===== config.mk =====
export PLATFORM = asap7
export DESIGN_NAME = seq_detect_param
export DESIGN_NICKNAME = d
export VERILOG_FILES = /design/src/rtl/seq_det_pkg.sv /design/src/rtl/sat_counter.sv /design/src/rtl/seq_detect_param.sv
export SDC_FILE = /design/constraint.sdc
export NUM_CORES = 1
export LEC_CHECK = 0
export BUFFER_PORTS_ARGS = -buffer_cell BUFx2_ASAP7_75t_R
export CAP_MARGIN = 30
export CORE_AREA = 1 1 5.1 5.3
export CORNER = BC
export CTS_CLUSTER_SIZE = 24
export DETAILED_ROUTE_END_ITERATION = 12
export DIE_AREA = 0 0 6.1 6.3
export PLACE_DENSITY = 0.79
export REMOVE_ABC_BUFFERS = 1
export SLEW_MARGIN = 30
export SYNTH_ARGS = -nofsm -noshare
export SYNTH_HDL_FRONTEND = slang
export SYNTH_SLANG_ARGS = --single-unit

===== constraint.sdc =====
# times in ps, capacitances in fF
create_clock -name clk -period 470 [get_ports clk]
set_clock_uncertainty 15 [all_clocks]
set_input_delay 0 -clock clk [delete_from_list [all_inputs] [get_ports clk]]
set_output_delay 0 -clock clk [all_outputs]
set_load 2 [all_outputs]

===== src/rtl/seq_det_pkg.sv =====
// Elaboration-time helpers for the serial pattern detector: builds the KMP
// next-state table from a constant pattern, so no pattern logic exists at run time.
package seq_det_pkg;

  localparam int MAX_PAT_LEN = 16;
  localparam int IDX_W       = $clog2(MAX_PAT_LEN);

  // Bit idx of a vector; idx is trimmed to the vector's index width.
  function automatic logic pbit(input logic [MAX_PAT_LEN-1:0] vec, input int idx);
    return vec[idx[IDX_W-1:0]];
  endfunction

  // Longest proper prefix of the full pattern that is also its suffix.
  // Pattern bit i (i-th bit received) lives at pattern[len-1-i].
  function automatic int seq_fail(input logic [MAX_PAT_LEN-1:0] pattern, input int len);
    int   res;
    logic ok;
    res = 0;
    for (int j = len - 1; j >= 1; j--) begin
      if (res == 0) begin
        ok = 1'b1;
        for (int i = 0; i < j; i++)
          if (pbit(pattern, len - 1 - i) != pbit(pattern, j - 1 - i)) ok = 1'b0;
        if (ok) res = j;
      end
    end
    return res;
  endfunction

  // Next state after accepting bit_in in state 'state'. A full match returns the
  // overlapping restart point; the caller forces 0 for non-overlapping mode.
  function automatic int seq_next(input logic [MAX_PAT_LEN-1:0] pattern, input int len,
                                  input int state, input int bit_in);
    logic [MAX_PAT_LEN-1:0] seen;
    logic                   bv;
    logic                   ok;
    int                     res;
    bv  = (bit_in != 0);
    res = 0;
    if (state >= len) return 0;
    if (bv == pbit(pattern, len - 1 - state)) begin
      if (state < len - 1) return state + 1;
      return seq_fail(pattern, len);
    end
    seen = '0;
    for (int i = 0; i < state; i++) seen[i[IDX_W-1:0]] = pbit(pattern, len - 1 - i);
    seen[state[IDX_W-1:0]] = bv;
    for (int j = state; j >= 1; j--) begin
      if (res == 0) begin
        ok = 1'b1;
        for (int i = 0; i < j; i++)
          if (pbit(pattern, len - 1 - i) != pbit(seen, state + 1 - j + i)) ok = 1'b0;
        if (ok) res = j;
      end
    end
    return res;
  endfunction

endpackage


===== src/rtl/sat_counter.sv =====
// Saturating up-counter with synchronous clear; a clear coinciding with an
// increment leaves the count at 1 so that event is not lost.
module sat_counter #(
  parameter int W = 8
) (
  input  logic         clk,
  input  logic         reset,
  input  logic         inc,
  input  logic         clr,
  output logic [W-1:0] q
);

  logic [W-1:0] q_q;
  logic [W-1:0] q_d;

  always_ff @(posedge clk or negedge reset) begin
    if (!reset) q_q <= '0;
    else        q_q <= q_d;
  end

  always_comb begin
    q_d = q_q;
    if (clr)                     q_d = inc ? W'(1) : '0;
    else if (inc && q_q != '1)   q_d = q_q + W'(1);
  end

  assign q = q_q;

endmodule


===== src/rtl/seq_detect_param.sv =====
// Mealy serial-pattern detector with run-time overlap select and a saturating
// match counter; ps is the number of pattern bits matched so far.
module seq_detect_param
  import seq_det_pkg::*;
#(
  parameter int                 PAT_LEN = 4,
  parameter logic [PAT_LEN-1:0] PATTERN = 4'b1011,
  parameter int                 COUNT_W = 8
) (
  input  logic                       clk,
  input  logic                       reset,
  input  logic                       x,
  input  logic                       x_valid,
  input  logic                       overlap,
  input  logic                       clear_count,
  output logic                       detect,
  output logic [COUNT_W-1:0]         match_count,
  output logic [$clog2(PAT_LEN)-1:0] ps
);

  localparam int                     PS_W       = $clog2(PAT_LEN);
  localparam int                     NUM_ENC    = 2 ** PS_W;
  localparam logic [MAX_PAT_LEN-1:0] PAT_EXT    = MAX_PAT_LEN'(PATTERN);
  localparam logic [PS_W-1:0]        LAST_STATE = PS_W'(PAT_LEN - 1);
  localparam logic [PS_W-1:0]        FAIL_N     = PS_W'(seq_fail(PAT_EXT, PAT_LEN));
  localparam logic                   LAST_BIT   = PATTERN[0];

  logic [PS_W-1:0] ps_q;
  logic [PS_W-1:0] ps_d;
  logic [PS_W-1:0] next_tbl [NUM_ENC][2];

  // Encodings at or above PAT_LEN are filled with 0 so they recover on the next bit.
  for (genvar s = 0; s < NUM_ENC; s++) begin : g_state
    for (genvar b = 0; b < 2; b++) begin : g_bit
      localparam int NX = seq_next(PAT_EXT, PAT_LEN, s, b);
      assign next_tbl[s][b] = PS_W'(NX);
    end
  end

  // x is consumed on every cycle x_valid is high; there is no backpressure,
  // and x is a don't-care whenever x_valid is low.
  always_ff @(posedge clk or negedge reset) begin
    if (!reset) ps_q <= '0;
    else        ps_q <= ps_d;
  end

  always_comb begin
    ps_d = ps_q;
    if (x_valid) begin
      if (detect) ps_d = overlap ? FAIL_N : '0;
      else        ps_d = next_tbl[ps_q][x];
    end
  end

  always_comb begin
    detect = reset && x_valid && (ps_q == LAST_STATE) && (x == LAST_BIT);
  end

  sat_counter #(
    .W (COUNT_W)
  ) u_cnt (
    .clk   (clk),
    .reset (reset),
    .inc   (detect),
    .clr   (clear_count),
    .q     (match_count)
  );

  assign ps = ps_q;

endmodule


==> results of run 1 <==
[layer usage]
metal | up-vias | part of all wire [%] | global-route usage (%)
M7 | - | 0 | 0
M6 | 0 | 0 | 0
M5 | 0 | 4.9 | 3.047
M4 | 18 | 11 | 3.326
M3 | 65 | 50 | 12.37
M2 | 394 | 32 | 12.43
M1 | 297 | - | -
[power groups by stage]
stage / registers [mW] / logic [mW] / clock network [mW]
finish: 0.0205 / 0.0100 / 0.0293
global route: 0.0205 / 0.0105 / 0.0307
CTS: 0.0205 / 0.00994 / 0.0294
detailed placement: 0.0210 / 0.00740 / 0
global placement: 0.0210 / 0.00741 / 0
floorplan: 0.0209 / 0.00394 / 0
[layout by cell type, fill, tap and decap left out]
master / netlist / final
AND3x1: 4 / 4
AND4x1: 2 / 2
AND5x1: 1 / 1
AO21x1: 4 / 4
AO21x2: 1 / 1
AO31x2: 1 / 1
AOI211x1: 1 / 1
AOI21x1: 1 / 1
AOI221x1: 1 / 1
BUFx2: 1 / 33
BUFx8: 0 / 1
DFFASRHQNx1: 10 / 10
INVx1: 13 / 13
INVx2: 2 / 2
INVx5: 1 / 1
NOR2x1: 3 / 3
OA211x2: 1 / 1
OA21x2: 1 / 1
OR2x2: 1 / 1
OR3x1: 4 / 4
OR4x1: 5 / 5
OR5x1: 4 / 4
TIEHIx1: 1 / 10
[critical path, delay by kind of cell, from the launching register on]
| family | cells | cell delay [ps] |
|---|---|---|
| AO/OA/AOI/OAI | 1 | 21 |
| buffers and inverters | 1 | 15 |
| flip-flops | 1 | 49 |
| AND/OR/NAND/NOR | 2 | 79 |
[registers in the layout, indices dropped and copies added (netlist names)]
| signal | flops |
|---|---|
| ps | 2 |
| u_cnt.q | 8 |
[logic make-up (layout without fill, tap and decap cells)]
| logic type | count (synthesis) | after routing | synth area share (%) |
|---|---|---|---|
| AND/OR/NAND/NOR | 24 | 24 | 27.33 |
| other | 1 | 10 | 0.5093 |
| flip-flops | 10 | 10 | 44.14 |
| AO/OA/AOI/OAI | 11 | 11 | 16.30 |
| buffers and inverters | 18 | 50 | 11.71 |
[repair_timing]
item / 4_1_cts / 5_1_grt
hold endpoints to repair: 20 / 0
hold buffers: 14 / 0
gates resized for setup: 0 / 0
[cell usage after synthesis]
| library cell | instances |
|---|---|
| OR4x1 | 5 |
| TIEHIx1 | 1 |
| INVx5 | 1 |
| OR3x1 | 4 |
| DFFASRHQNx1 | 10 |
| INVx2 | 2 |
| NOR2x1 | 3 |
| OR5x1 | 4 |
| OA211x2 | 1 |
| OR2x2 | 1 |
| AOI221x1 | 1 |
| AOI211x1 | 1 |
| OA21x2 | 1 |
| AO21x1 | 4 |
| AND5x1 | 1 |
| AOI21x1 | 1 |
| INVx1 | 13 |
| AND3x1 | 4 |
| AO21x2 | 1 |
| AO31x2 | 1 |
| BUFx6f | 1 |
| AND4x1 | 2 |
| BUFx2 | 1 |
[metrics by stage]
stage,hold WS [ps],total power [mW]
2_1_floorplan,-31.90,0.02488
3_3_place_gp,-10.23,0.02839
3_5_place_dp,-10.37,0.02841
4_1_cts,1.481,0.05989
5_1_grt,2.895,0.06175
6_report,1.408,0.05988
[area by class of cell]
class | instances | area [sq um] | area share [%]
flip-flops and latches | 10 | 3.791 | 31.03
multi-input cells | 35 | 3.747 | 30.67
repair buffers | 30 | 2.187 | 17.90
well taps | 30 | 0.8748 | 7.160
inverters | 16 | 0.7873 | 6.444
tie cells | 10 | 0.4374 | 3.580
clock buffers | 4 | 0.3937 | 3.222
[how the worst min path moves through the flow]
| stage | startpoint | slack [ps] | cells after the start | endpoint |
|---|---|---|---|---|
| floorplan | reset | -32 | 0 | ps[0] |
| global placement | reset | -10 | 1 | u_cnt.q[3] |
| detailed placement | reset | -10 | 1 | u_cnt.q[1] |
| CTS | reset | 1 | 5 | u_cnt.q[1] |
| global route | reset | 3 | 5 | u_cnt.q[6] |
| finish | reset | 1 | 5 | u_cnt.q[3] |
==> key figures, run 1 <==
Drt
  – Wire length on M2: 60 um
  – Initial drt markers: 11
  – Amount of wire on M3 after detailed routing: 93 um
  – Sum of routed wire length over all layers: 185 um
  – Drt first pass iters: 4
  – M4 wirelength from detailed routing: 21 um
  – Via-to-Cell Ratio: 5.733
  – Drt drc: 0
  – Wire length per cell: 1.370 um
  – Number of nets with antenna violations after routing: 0
  – Total vias in the final route: 774

Final layout
  – Area growth from synthesis to final layout: 42.27%
  – Final net count: 112
  – Total of fill cells in the finished design: 89
  – Post-Layout Inst Area: 12.22 sq um
  – Proportion of layout cells with a drive suffix above 1: 40.00%
  – Total inserted antenna cells: 0
  – Final standard cell count with taps included and fillers excluded: 135
  – Share of the core filled with cells in the final layout: 74.49%

STA
  – RSZ-0062 raised after global routing: no
  – Measured slew at the worst slew-check pin: 53.91 ps
  – Max-slew violation total from the final report: 0
  – Total of endpoints with negative setup slack in the final report: 0
  – Final hold viol count: 0
  – Timing-limited maximum frequency: 5.178 GHz
  – Tightest slew margin relative to the limit: 83.15%
  – Post-route minimum period: 193.1 ps
  – Final setup TNS: 0 ps
  – Final cycle utilization of the critical path: 41.09%
  – Minimum setup slack in the final design: 276.9 ps

Power
  – Register share of total power: 34.3%
  – Combinational group share of total power: 16.8%
  – Leakage component of the power: 5.474 nW
  – IR Drop Worst-Case VDD: 1.466 mV
  – Net Sw Frac: 29.19%
  – Clock network fraction of design power: 48.9%
  – Power density over the cells: 4901 nW/um^2
  – Switching power of the nets: 17.48 uW
  – Internal portion of total power: 42.40 uW

Yosys
  – Register bit count reported by yosys: 10
  – Mapped cell area: 8.588 sq um
  – Syn Area/Cell: 0.1342 sq um
  – Main area contributors after synthesis: DFFASRHQNx1, INVx1, OR4x1
  – Yosys synthesis warning count: 1
  – Syn Inst Count: 64
  – Most area-hungry cell type in the Yosys netlist: DFFASRHQNx1
  – Sequential cell area fraction in the yosys report: 44.14%
  – Number of different library cells in the post-synthesis netlist: 23
  – Area share of the largest cell type after synthesis: 44.14%

Worst setup path
  – Crit path max-delay cell type: OR5x1
  – RR Startpoint: ps[0]
  – Worst-case reg-to-reg path depth: 4
  – CP endpoint: u_cnt.q[6]
  – Ordered list of cells on the worst path: OR5x1 > INVx5 > AND4x1 > OA211x2
  – Startpoint type of the worst setup path: flip-flop
  – Kind of end point of the critical path: flip-flop
  – End of the worst register-to-register path: u_cnt.q[6]
  – Launch point of the critical path: ps[0]
  – Req. time, crit path: 473 ps
  – R2R setup slack: 277 ps
  – Highest fanout seen on the critical path: 8
  – Largest stage delay on the critical path: 52 ps
  – Kind of critical path: flip-flop to flip-flop
  – Data arrival, critical path: 196 ps

Clock tree
  – TritonCTS clock tree: built
  – Number of CTS-inserted buffers: 3
  – Number of buffers inserted to repair setup after CTS: 0
  – Clock slew seen by the registers of the worst setup and hold paths: 14 ps
  – Number of clock sinks seen by CTS: 10
  – Clock Path Buffers: 2
  – Clock root buffer: BUFx2
  – H-tree level count: 1
  – Worst-Skew Late Latency: 29 ps

Place
  – Placer's final routability congestion estimate: 0.4929
  – Final HPWL from detailed placement: 138 um
  – Number of input and output port buffers inserted: 16
  – Setup Slack @ Placement: 279.4 ps
  – Post-place instance area: 10.80 sq um
  – Placed Cells incl. Taps: 117

Global route
  – GRT Util Overall: 6.333%
  – GRT Residual Overflow: 0
  – Number of global-route vias before repair: 726
  – Largest net degree at the start of global routing: 11
  – First-pass GRT wire length: 299 um

Min path
  – Worst min path class: input port to asynchronous set/reset pin

Floorplan
  – Total number of placement rows: 15
  – Initial standard-cell utilization of the core: 52.36%
  – Total Die Area: 38.43 sq um
  – Core region area: 16.40 sq um
  – Die width: 6.100 um
  – Top-level port count: 17
  – Die height: 6.300 um

Status
  – Status: complete, no violations

Job
  – Max-cap violation count: 0
Note: power is estimated with default switching activity, not from simulation.
==> inputs of run 2 (changes only) <==
- ABC_AREA: not set -> 1
- CORE_AREA: 1 1 5.1 5.3 -> not set
- CORE_MARGIN: not set -> 1
- CORE_UTILIZATION: not set -> 54
- DIE_AREA: 0 0 6.1 6.3 -> not set
- clock period: 470 -> 180 ps (I/O delays scaled with it)
==> run 2 against run 1 <==
Against the previous run: core utilization increased by 7.3 points; first-iteration DRC count unchanged; synthesized area increased by 34%; final area increased by 31%; total power increased to 3.1 times the previous value; critical path type unchanged; critical endpoint is now u_cnt.q[1].
==> key figures, run 2 <==
Worst setup path
  – Worst-case reg-to-reg path depth: 5 (+1)
  – Kind of critical path: flip-flop to flip-flop
  – Data arrival, critical path: 174 ps (-22 ps)
  – Kind of end point of the critical path: flip-flop
  – CP endpoint: u_cnt.q[1]
  – RR Startpoint: ps[0]
  – Startpoint type of the worst setup path: flip-flop
  – End of the worst register-to-register path: u_cnt.q[1]
  – Highest fanout seen on the critical path: 6 (-2)
  – R2R setup slack: 7 ps (-270 ps)
  – Req. time, crit path: 181 ps (-292 ps)
  – Launch point of the critical path: ps[0]

Drt
  – Drt drc: 0 (unchanged)
  – Initial drt markers: 11 (unchanged)
  – Wire length per cell: 1.459 um (+6.5%)
  – Sum of routed wire length over all layers: 251 um (+36%)
  – Number of nets with antenna violations after routing: 0 (unchanged)
  – Via-to-Cell Ratio: 5.436 (-5.2%)
  – Drt first pass iters: 2 (-2)
  – Total vias in the final route: 935 (+21%)

STA
  – RSZ-0062 raised after global routing: no
  – WHS: 3.068 ps (+1.660 ps)
  – Tightest slew margin relative to the limit: 87.45% (+4.3 points)
  – Max-slew violation total from the final report: 0 (unchanged)
  – Final setup TNS: 0 ps (unchanged)
  – Measured slew at the worst slew-check pin: 40.15 ps (-13.76 ps)
  – Post-route minimum period: 173.0 ps (-20.14 ps)
  – Timing-limited maximum frequency: 5.780 GHz (+12%)
  – Final cycle utilization of the critical path: 96.11% (+55 points)
  – Total of endpoints with negative setup slack in the final report: 0 (unchanged)
  – Final hold viol count: 0 (unchanged)

Clock tree
  – H-tree level count: 1 (unchanged)
  – Worst-Skew Late Latency: 29 ps (about the same)
  – Resize count post-CTS: 0 (unchanged)
  – TritonCTS clock tree: built
  – Clock slew seen by the registers of the worst setup and hold paths: 14 ps (about the same)
  – Number of clock sinks seen by CTS: 10 (unchanged)
  – Clock Path Buffers: 2 (unchanged)
  – Number of CTS-inserted buffers: 3 (unchanged)
  – Clock root buffer: BUFx2

Final layout
  – Share of the core filled with cells in the final layout: 81.77% (+7.3 points)
  – Final net count: 148 (+32%)
  – Most common cell after layout, fill and taps aside: BUFx2
  – Top library cells by usage in the layout, fill and taps aside: BUFx2, NAND2x1, INVx1
  – Total of fill cells in the finished design: 101 (+13%)
  – Final standard cell count with taps included and fillers excluded: 172 (+27%)
  – Total inserted antenna cells: 0 (unchanged)
  – Proportion of layout cells with a drive suffix above 1: 40.00% (unchanged)
  – Number of flip-flops under the largest register name: 8 (unchanged)
  – Area growth from synthesis to final layout: 39.47%

Floorplan
  – Total Die Area: 43.72 sq um (+14%)
  – Initial standard-cell utilization of the core: 58.63% (+6.3 points)
  – Total number of placement rows: 16 (+1)
  – Top-level port count: 17 (unchanged)
  – Die height: 6.612 um (+5.0%)
  – Die width: 6.612 um (+8.4%)
  – Core region area: 19.60 sq um (+19%)

Power
  – Net Sw Frac: 37.89% (+8.7 points)
  – Clock network fraction of design power: 27.5% (-21 points)
  – Register share of total power: 38.0% (+3.7 points)
  – Total Power Consumption: 183.2 uW (+210%)
  – Internal portion of total power: 113.8 uW (+170%)
  – Switching power of the nets: 69.41 uW (+300%)
  – Power density over the cells: 11430 nW/um^2 (+130%)
  – Combinational group share of total power: 34.5% (+18 points)
  – IR Drop Worst-Case VDD: 3.235 mV (+120%)
  – Leakage component of the power: 8.394 nW (+53%)

Yosys
  – Area share of the largest cell type after synthesis: 32.99% (-11 points)
  – Register bit count reported by yosys: 10 (unchanged)
  – Syn Inst Count: 90 (+41%)
  – Count leader, synth: NAND2x1
  – Most numerous cell types in the synthesized netlist: NAND2x1, INVx1, DFFASRHQNx1, AOI21x1, NOR2x1
  – Main area contributors after synthesis: DFFASRHQNx1, NAND2x1, AOI21x1
  – Share of synthesized flip-flops with an asynchronous set or reset: 100.0% (unchanged)
  – Number of different library cells in the post-synthesis netlist: 19 (-17%)
  – Sequential cell area fraction in the yosys report: 32.99% (-11 points)
  – Mapped cell area: 11.49 sq um (+34%)
  – Yosys synthesis warning count: 1 (unchanged)
  – Top FF cell, synth: DFFASRHQNx1
  – Syn Area/Cell: 0.1277 sq um (-4.9%)
  – Most area-hungry cell type in the Yosys netlist: DFFASRHQNx1

Place
  – Final HPWL from detailed placement: 178.5 um (+29%)
  – Number of input and output port buffers inserted: 16 (unchanged)
  – Placer's final routability congestion estimate: 0.5009 (+1.6%)
  – Placed Cells incl. Taps: 154 (+32%)

Job
  – Max-cap violation count: 0 (unchanged)

Global route
  – Number of global-route vias before repair: 940 (+29%)
  – Largest net degree at the start of global routing: 11 (unchanged)
  – GRT Residual Overflow: 0 (unchanged)
  – First-pass GRT wire length: 427 um (+43%)
  – GRT Util Overall: 8.079% (+1.7 points)

Status
  – Status: complete, no violations

Min path
  – Worst min path class: input port to flip-flop
## run 2: final cells by class
class                      instances  area (sq um)  area share, %
clock buffer                       3        0.2187          1.365
tie                               10        0.4374          2.730
tap                               32        0.9331          5.823
sequential                        10         3.791          23.66
inverter                          15        0.6853          4.277
timing repair buffer              39         3.062          19.11
multi-input combinational         63         6.896          43.04
## run 2: how the worst min path moves through the flow
stage / startpoint / end / cells after the start
global route: clear_count / u_cnt.q[1] / 6
CTS: clear_count / u_cnt.q[1] / 6
global placement: overlap / ps[0] / 2
detailed placement: overlap / ps[0] / 2
finish: clear_count / u_cnt.q[1] / 6
floorplan: reset / ps[0] / 0
## run 2: worst max-delay path, cell delays in order, from the launching register on
cell and delay (ps):
DFFASRHQNx1 48, NOR2x1 21, NAND3x2 25, OAI21x1 21
BUFx6f 20, OAI21x1 8
## run 2: per-layer routing
layer / global-route usage, % / wire length, um
M6: 0 / 0
M5: 3.614 / 10
M2: 16.61 / 82
M7: 0 / 0
M3: 16.02 / 124
M4: 3.333 / 33
## run 2: power groups by stage
stage	Sequential (mW)	Combinational, mW	Clock (mW)
6_report	0.0696	0.0633	0.0503
5_1_grt	0.0699	0.0661	0.0545
4_1_cts	0.0693	0.0630	0.0502
3_5_place_dp	0.0707	0.0567	0
3_3_place_gp	0.0704	0.0561	0
2_1_floorplan	0.0720	0.0339	0
## run 2: kinds of logic after synthesis
logic type,Yosys count,synth area share (%)
buffers and inverters,16,6.599
AOI/OAI and AO/OA,18,17.64
and+or+nand+nor,44,40.99
xor gates and xnor gates,1,1.396
DFF,10,32.99
other,1,0.3807
## run 2: timing repair
item                                    CTS  global route
hold endpoints to repair                 20             0
setup buffers                             0             3
endpoints found under the setup margin    0             3
hold buffers                             12             0
## run 2: through the flow
step / worst slack (ps) / area [sq um]
floorplan: 0.9492 / 11.81
global placement: 7.420 / 14.67
detailed placement: 5.185 / 14.67
CTS: 4.082 / 15.76
global route: 3.065 / 16.02
finish: 7.003 / 16.02
==> inputs of run 3 (changes only) <==
- ABC_AREA: 1 -> not set
- CORE_AREA: not set -> 1 1 5.1 5.3
- CORE_MARGIN: 1 -> not set
- CORE_UTILIZATION: 54 -> not set
- DIE_AREA: not set -> 0 0 6.1 6.3
- clock period: 180 -> 210 ps (I/O delays scaled with it)
==> run 3 against run 2 <==
Against the previous run: maximum frequency down 6.3%; critical path type unchanged; sequential power down 34%; non-clock buffer count fell by 8; critical endpoint is now u_cnt.q[4]; sequential share of layout area is 7.1 points higher; highest routed layer unchanged.
==> key figures, run 3 (same netlist as run 1, synthesis figures left out) <==
Status
  – Status: complete, no violations

Place
  – Placed Cells incl. Taps: 118 (-23%)
  – Placer's final routability congestion estimate: 0.4861 (-3.0%)
  – Final HPWL from detailed placement: 135 um (-24%)
  – Number of input and output port buffers inserted: 16 (unchanged)

Clock tree
  – Clock slew seen by the registers of the worst setup and hold paths: 16 ps (+2 ps)
  – H-tree level count: 1 (unchanged)
  – Number of clock sinks seen by CTS: 10 (unchanged)
  – Clock root buffer: BUFx2
  – Clock Path Buffers: 2 (unchanged)
  – Number of CTS-inserted buffers: 3 (unchanged)
  – Worst-Skew Late Latency: 29 ps (about the same)
  – Number of buffers inserted to repair setup after CTS: 0 (unchanged)
  – TritonCTS clock tree: built

Drt
  – Sum of routed wire length over all layers: 203 um (-19%)
  – Initial drt markers: 17 (+6)
  – Amount of wire on M3 after detailed routing: 100 um (-19%)
  – Via-to-Cell Ratio: 6.088 (+12%)
  – Wire length on M2: 67 um (-18%)
  – M4 wirelength from detailed routing: 24 um (-27%)
  – Wire length per cell: 1.493 um (+2.3%)
  – Number of nets with antenna violations after routing: 0 (unchanged)
  – Total vias in the final route: 828 (-11%)
  – Drt first pass iters: 2 (unchanged)
  – Drt drc: 0 (unchanged)

Final layout
  – Proportion of layout cells with a drive suffix above 1: 40.57% (+0.57 points)
  – Total inserted antenna cells: 0 (unchanged)
  – Final standard cell count with taps included and fillers excluded: 136 (-21%)
  – Top library cells by usage in the layout, fill and taps aside: BUFx2, INVx1, DFFASRHQNx1, TIEHIx1, OR4x1
  – Number of flip-flops under the largest register name: 8 (unchanged)
  – Area growth from synthesis to final layout: 43.29%
  – Most common cell after layout, fill and taps aside: BUFx2
  – Final net count: 113 (-24%)

STA
  – Post-route minimum period: 184.5 ps (+11.55 ps)
  – Tightest slew margin relative to the limit: 85.78% (-1.7 points)
  – Total of endpoints with negative setup slack in the final report: 0 (unchanged)
  – Final setup TNS: 0 ps (unchanged)
  – Measured slew at the worst slew-check pin: 45.51 ps (+5.362 ps)
  – Final cycle utilization of the critical path: 87.88% (-8.2 points)
  – Final hold viol count: 0 (unchanged)
  – RSZ-0062 raised after global routing: no
  – Timing-limited maximum frequency: 5.419 GHz (-6.3%)
  – WHS: 1.594 ps (-1.474 ps)
  – Max-slew violation total from the final report: 0 (unchanged)

Floorplan
  – Die width: 6.100 um (-7.7%)
  – Total number of placement rows: 15 (-1)
  – Top-level port count: 17 (unchanged)
  – Initial standard-cell utilization of the core: 52.36% (-6.3 points)
  – Core region area: 16.40 sq um (-16%)
  – Total Die Area: 38.43 sq um (-12%)
  – Die height: 6.300 um (-4.7%)

Worst setup path
  – Kind of critical path: flip-flop to flip-flop
  – Crit path max-delay cell type: DFFASRHQNx1
  – Highest fanout seen on the critical path: 7 (+1)
  – Largest stage delay on the critical path: 60 ps (+12 ps)
  – Kind of end point of the critical path: flip-flop
  – Data arrival, critical path: 186 ps (+12 ps)
  – Ordered list of cells on the worst path: OR3x1 > NOR2x1 > OR5x1 > AND3x1
  – RR Startpoint: u_cnt.q[0]
  – Startpoint type of the worst setup path: flip-flop
  – Worst path buffer plus inverter count: 0 (-1)
  – Cell type group with the largest total delay on the critical path: simple AND/OR/NAND/NOR gates
  – R2R setup slack: 25 ps (+18 ps)
  – End of the worst register-to-register path: u_cnt.q[4]
  – Worst-case reg-to-reg path depth: 4 (-1)
  – Req. time, crit path: 212 ps (+31 ps)

Power
  – Leakage component of the power: 5.627 nW (-33%)
  – Power density over the cells: 11010 nW/um^2 (-3.7%)
  – IR Drop Worst-Case VDD: 3.721 mV (+15%)

Global route
  – GRT Residual Overflow: 0 (unchanged)
  – Number of global-route vias before repair: 766 (-19%)
  – Largest net degree at the start of global routing: 11 (unchanged)
  – First-pass GRT wire length: 332 um (-22%)
  – GRT Util Overall: 6.829% (-1.3 points)

Min path
  – Worst min path class: input port to asynchronous set/reset pin

Job
  – Max-cap violation count: 0 (unchanged)
## run 3: changes by cell type in the layout (fill, tap and decap cells not counted), sizes merged, moves of 5 or more
cell   before  now
AOI21       8    1
BUF        42   35
NAND2      21    0
NAND3       5    0
NOR2       11    3
OAI21       6    0
OR4         0    5
## run 3: worst max-delay path by stage
stage / from / slack (ps) / to / cells past startpoint
after floorplan: ps[0] / 25 / u_cnt.q[6] / 4
after global placement: ps[0] / 31 / u_cnt.q[6] / 4
after detailed placement: ps[0] / 30 / u_cnt.q[6] / 4
after CTS: u_cnt.q[0] / 28 / u_cnt.q[4] / 4
after global routing: u_cnt.q[0] / 21 / u_cnt.q[4] / 4
final: u_cnt.q[0] / 25 / u_cnt.q[4] / 4
## run 3: where the power goes
part           total, mW  leakage (nW)  switching, mW  internal (mW)
Clock             0.0666         0.283         0.0262         0.0404
Sequential        0.0461          1.02        0.00206         0.0441
Combinational     0.0228          4.32         0.0123         0.0105
Total              0.135          5.63         0.0405         0.0950
## run 3: through the flow
stage	area [sq um]	power [mW]	utilization, %	setup WS [ps]
after CTS	12.31	0.1348	75.02	28.35
after global placement	10.89	0.06369	66.40	31.10
after global routing	12.31	0.1384	75.02	21.17
final	12.31	0.1355	75.02	25.45
after detailed placement	10.89	0.06381	66.40	30.35
after floorplan	8.763	0.05568	-	24.78
## run 3: layer usage
| layer | GRT usage (%) | share of wire, % | vias up |
|---|---|---|---|
| M7 | 0 | 0 | - |
| M6 | 0 | 0 | 0 |
| M5 | 3.156 | 5.4 | 0 |
| M4 | 2.179 | 12 | 16 |
| M3 | 13.83 | 49 | 92 |
| M2 | 14.14 | 33 | 421 |
| M1 | - | - | 299 |
## run 3: final cells by class
class	count	area (sq um)
Inverter	16	0.7873
Timing Repair Buffer	31	2.274
Sequential cell	10	3.791
Fill cell	89	4.097
Tap cell	30	0.8748
Tie cell	10	0.4374
Clock buffer	4	0.3937
Multi-Input combinational cell	35	3.747
## run 3: what timing repair did
item	in CTS	in global routing
endpoints found under the setup margin	0	0
gates resized for setup	0	0
hold buffers	14	0
hold endpoints to repair	20	0
## run 3: worst min-delay path: cells and delay by family
family	cells	cell delay, ps
buffers and inverters	5	69
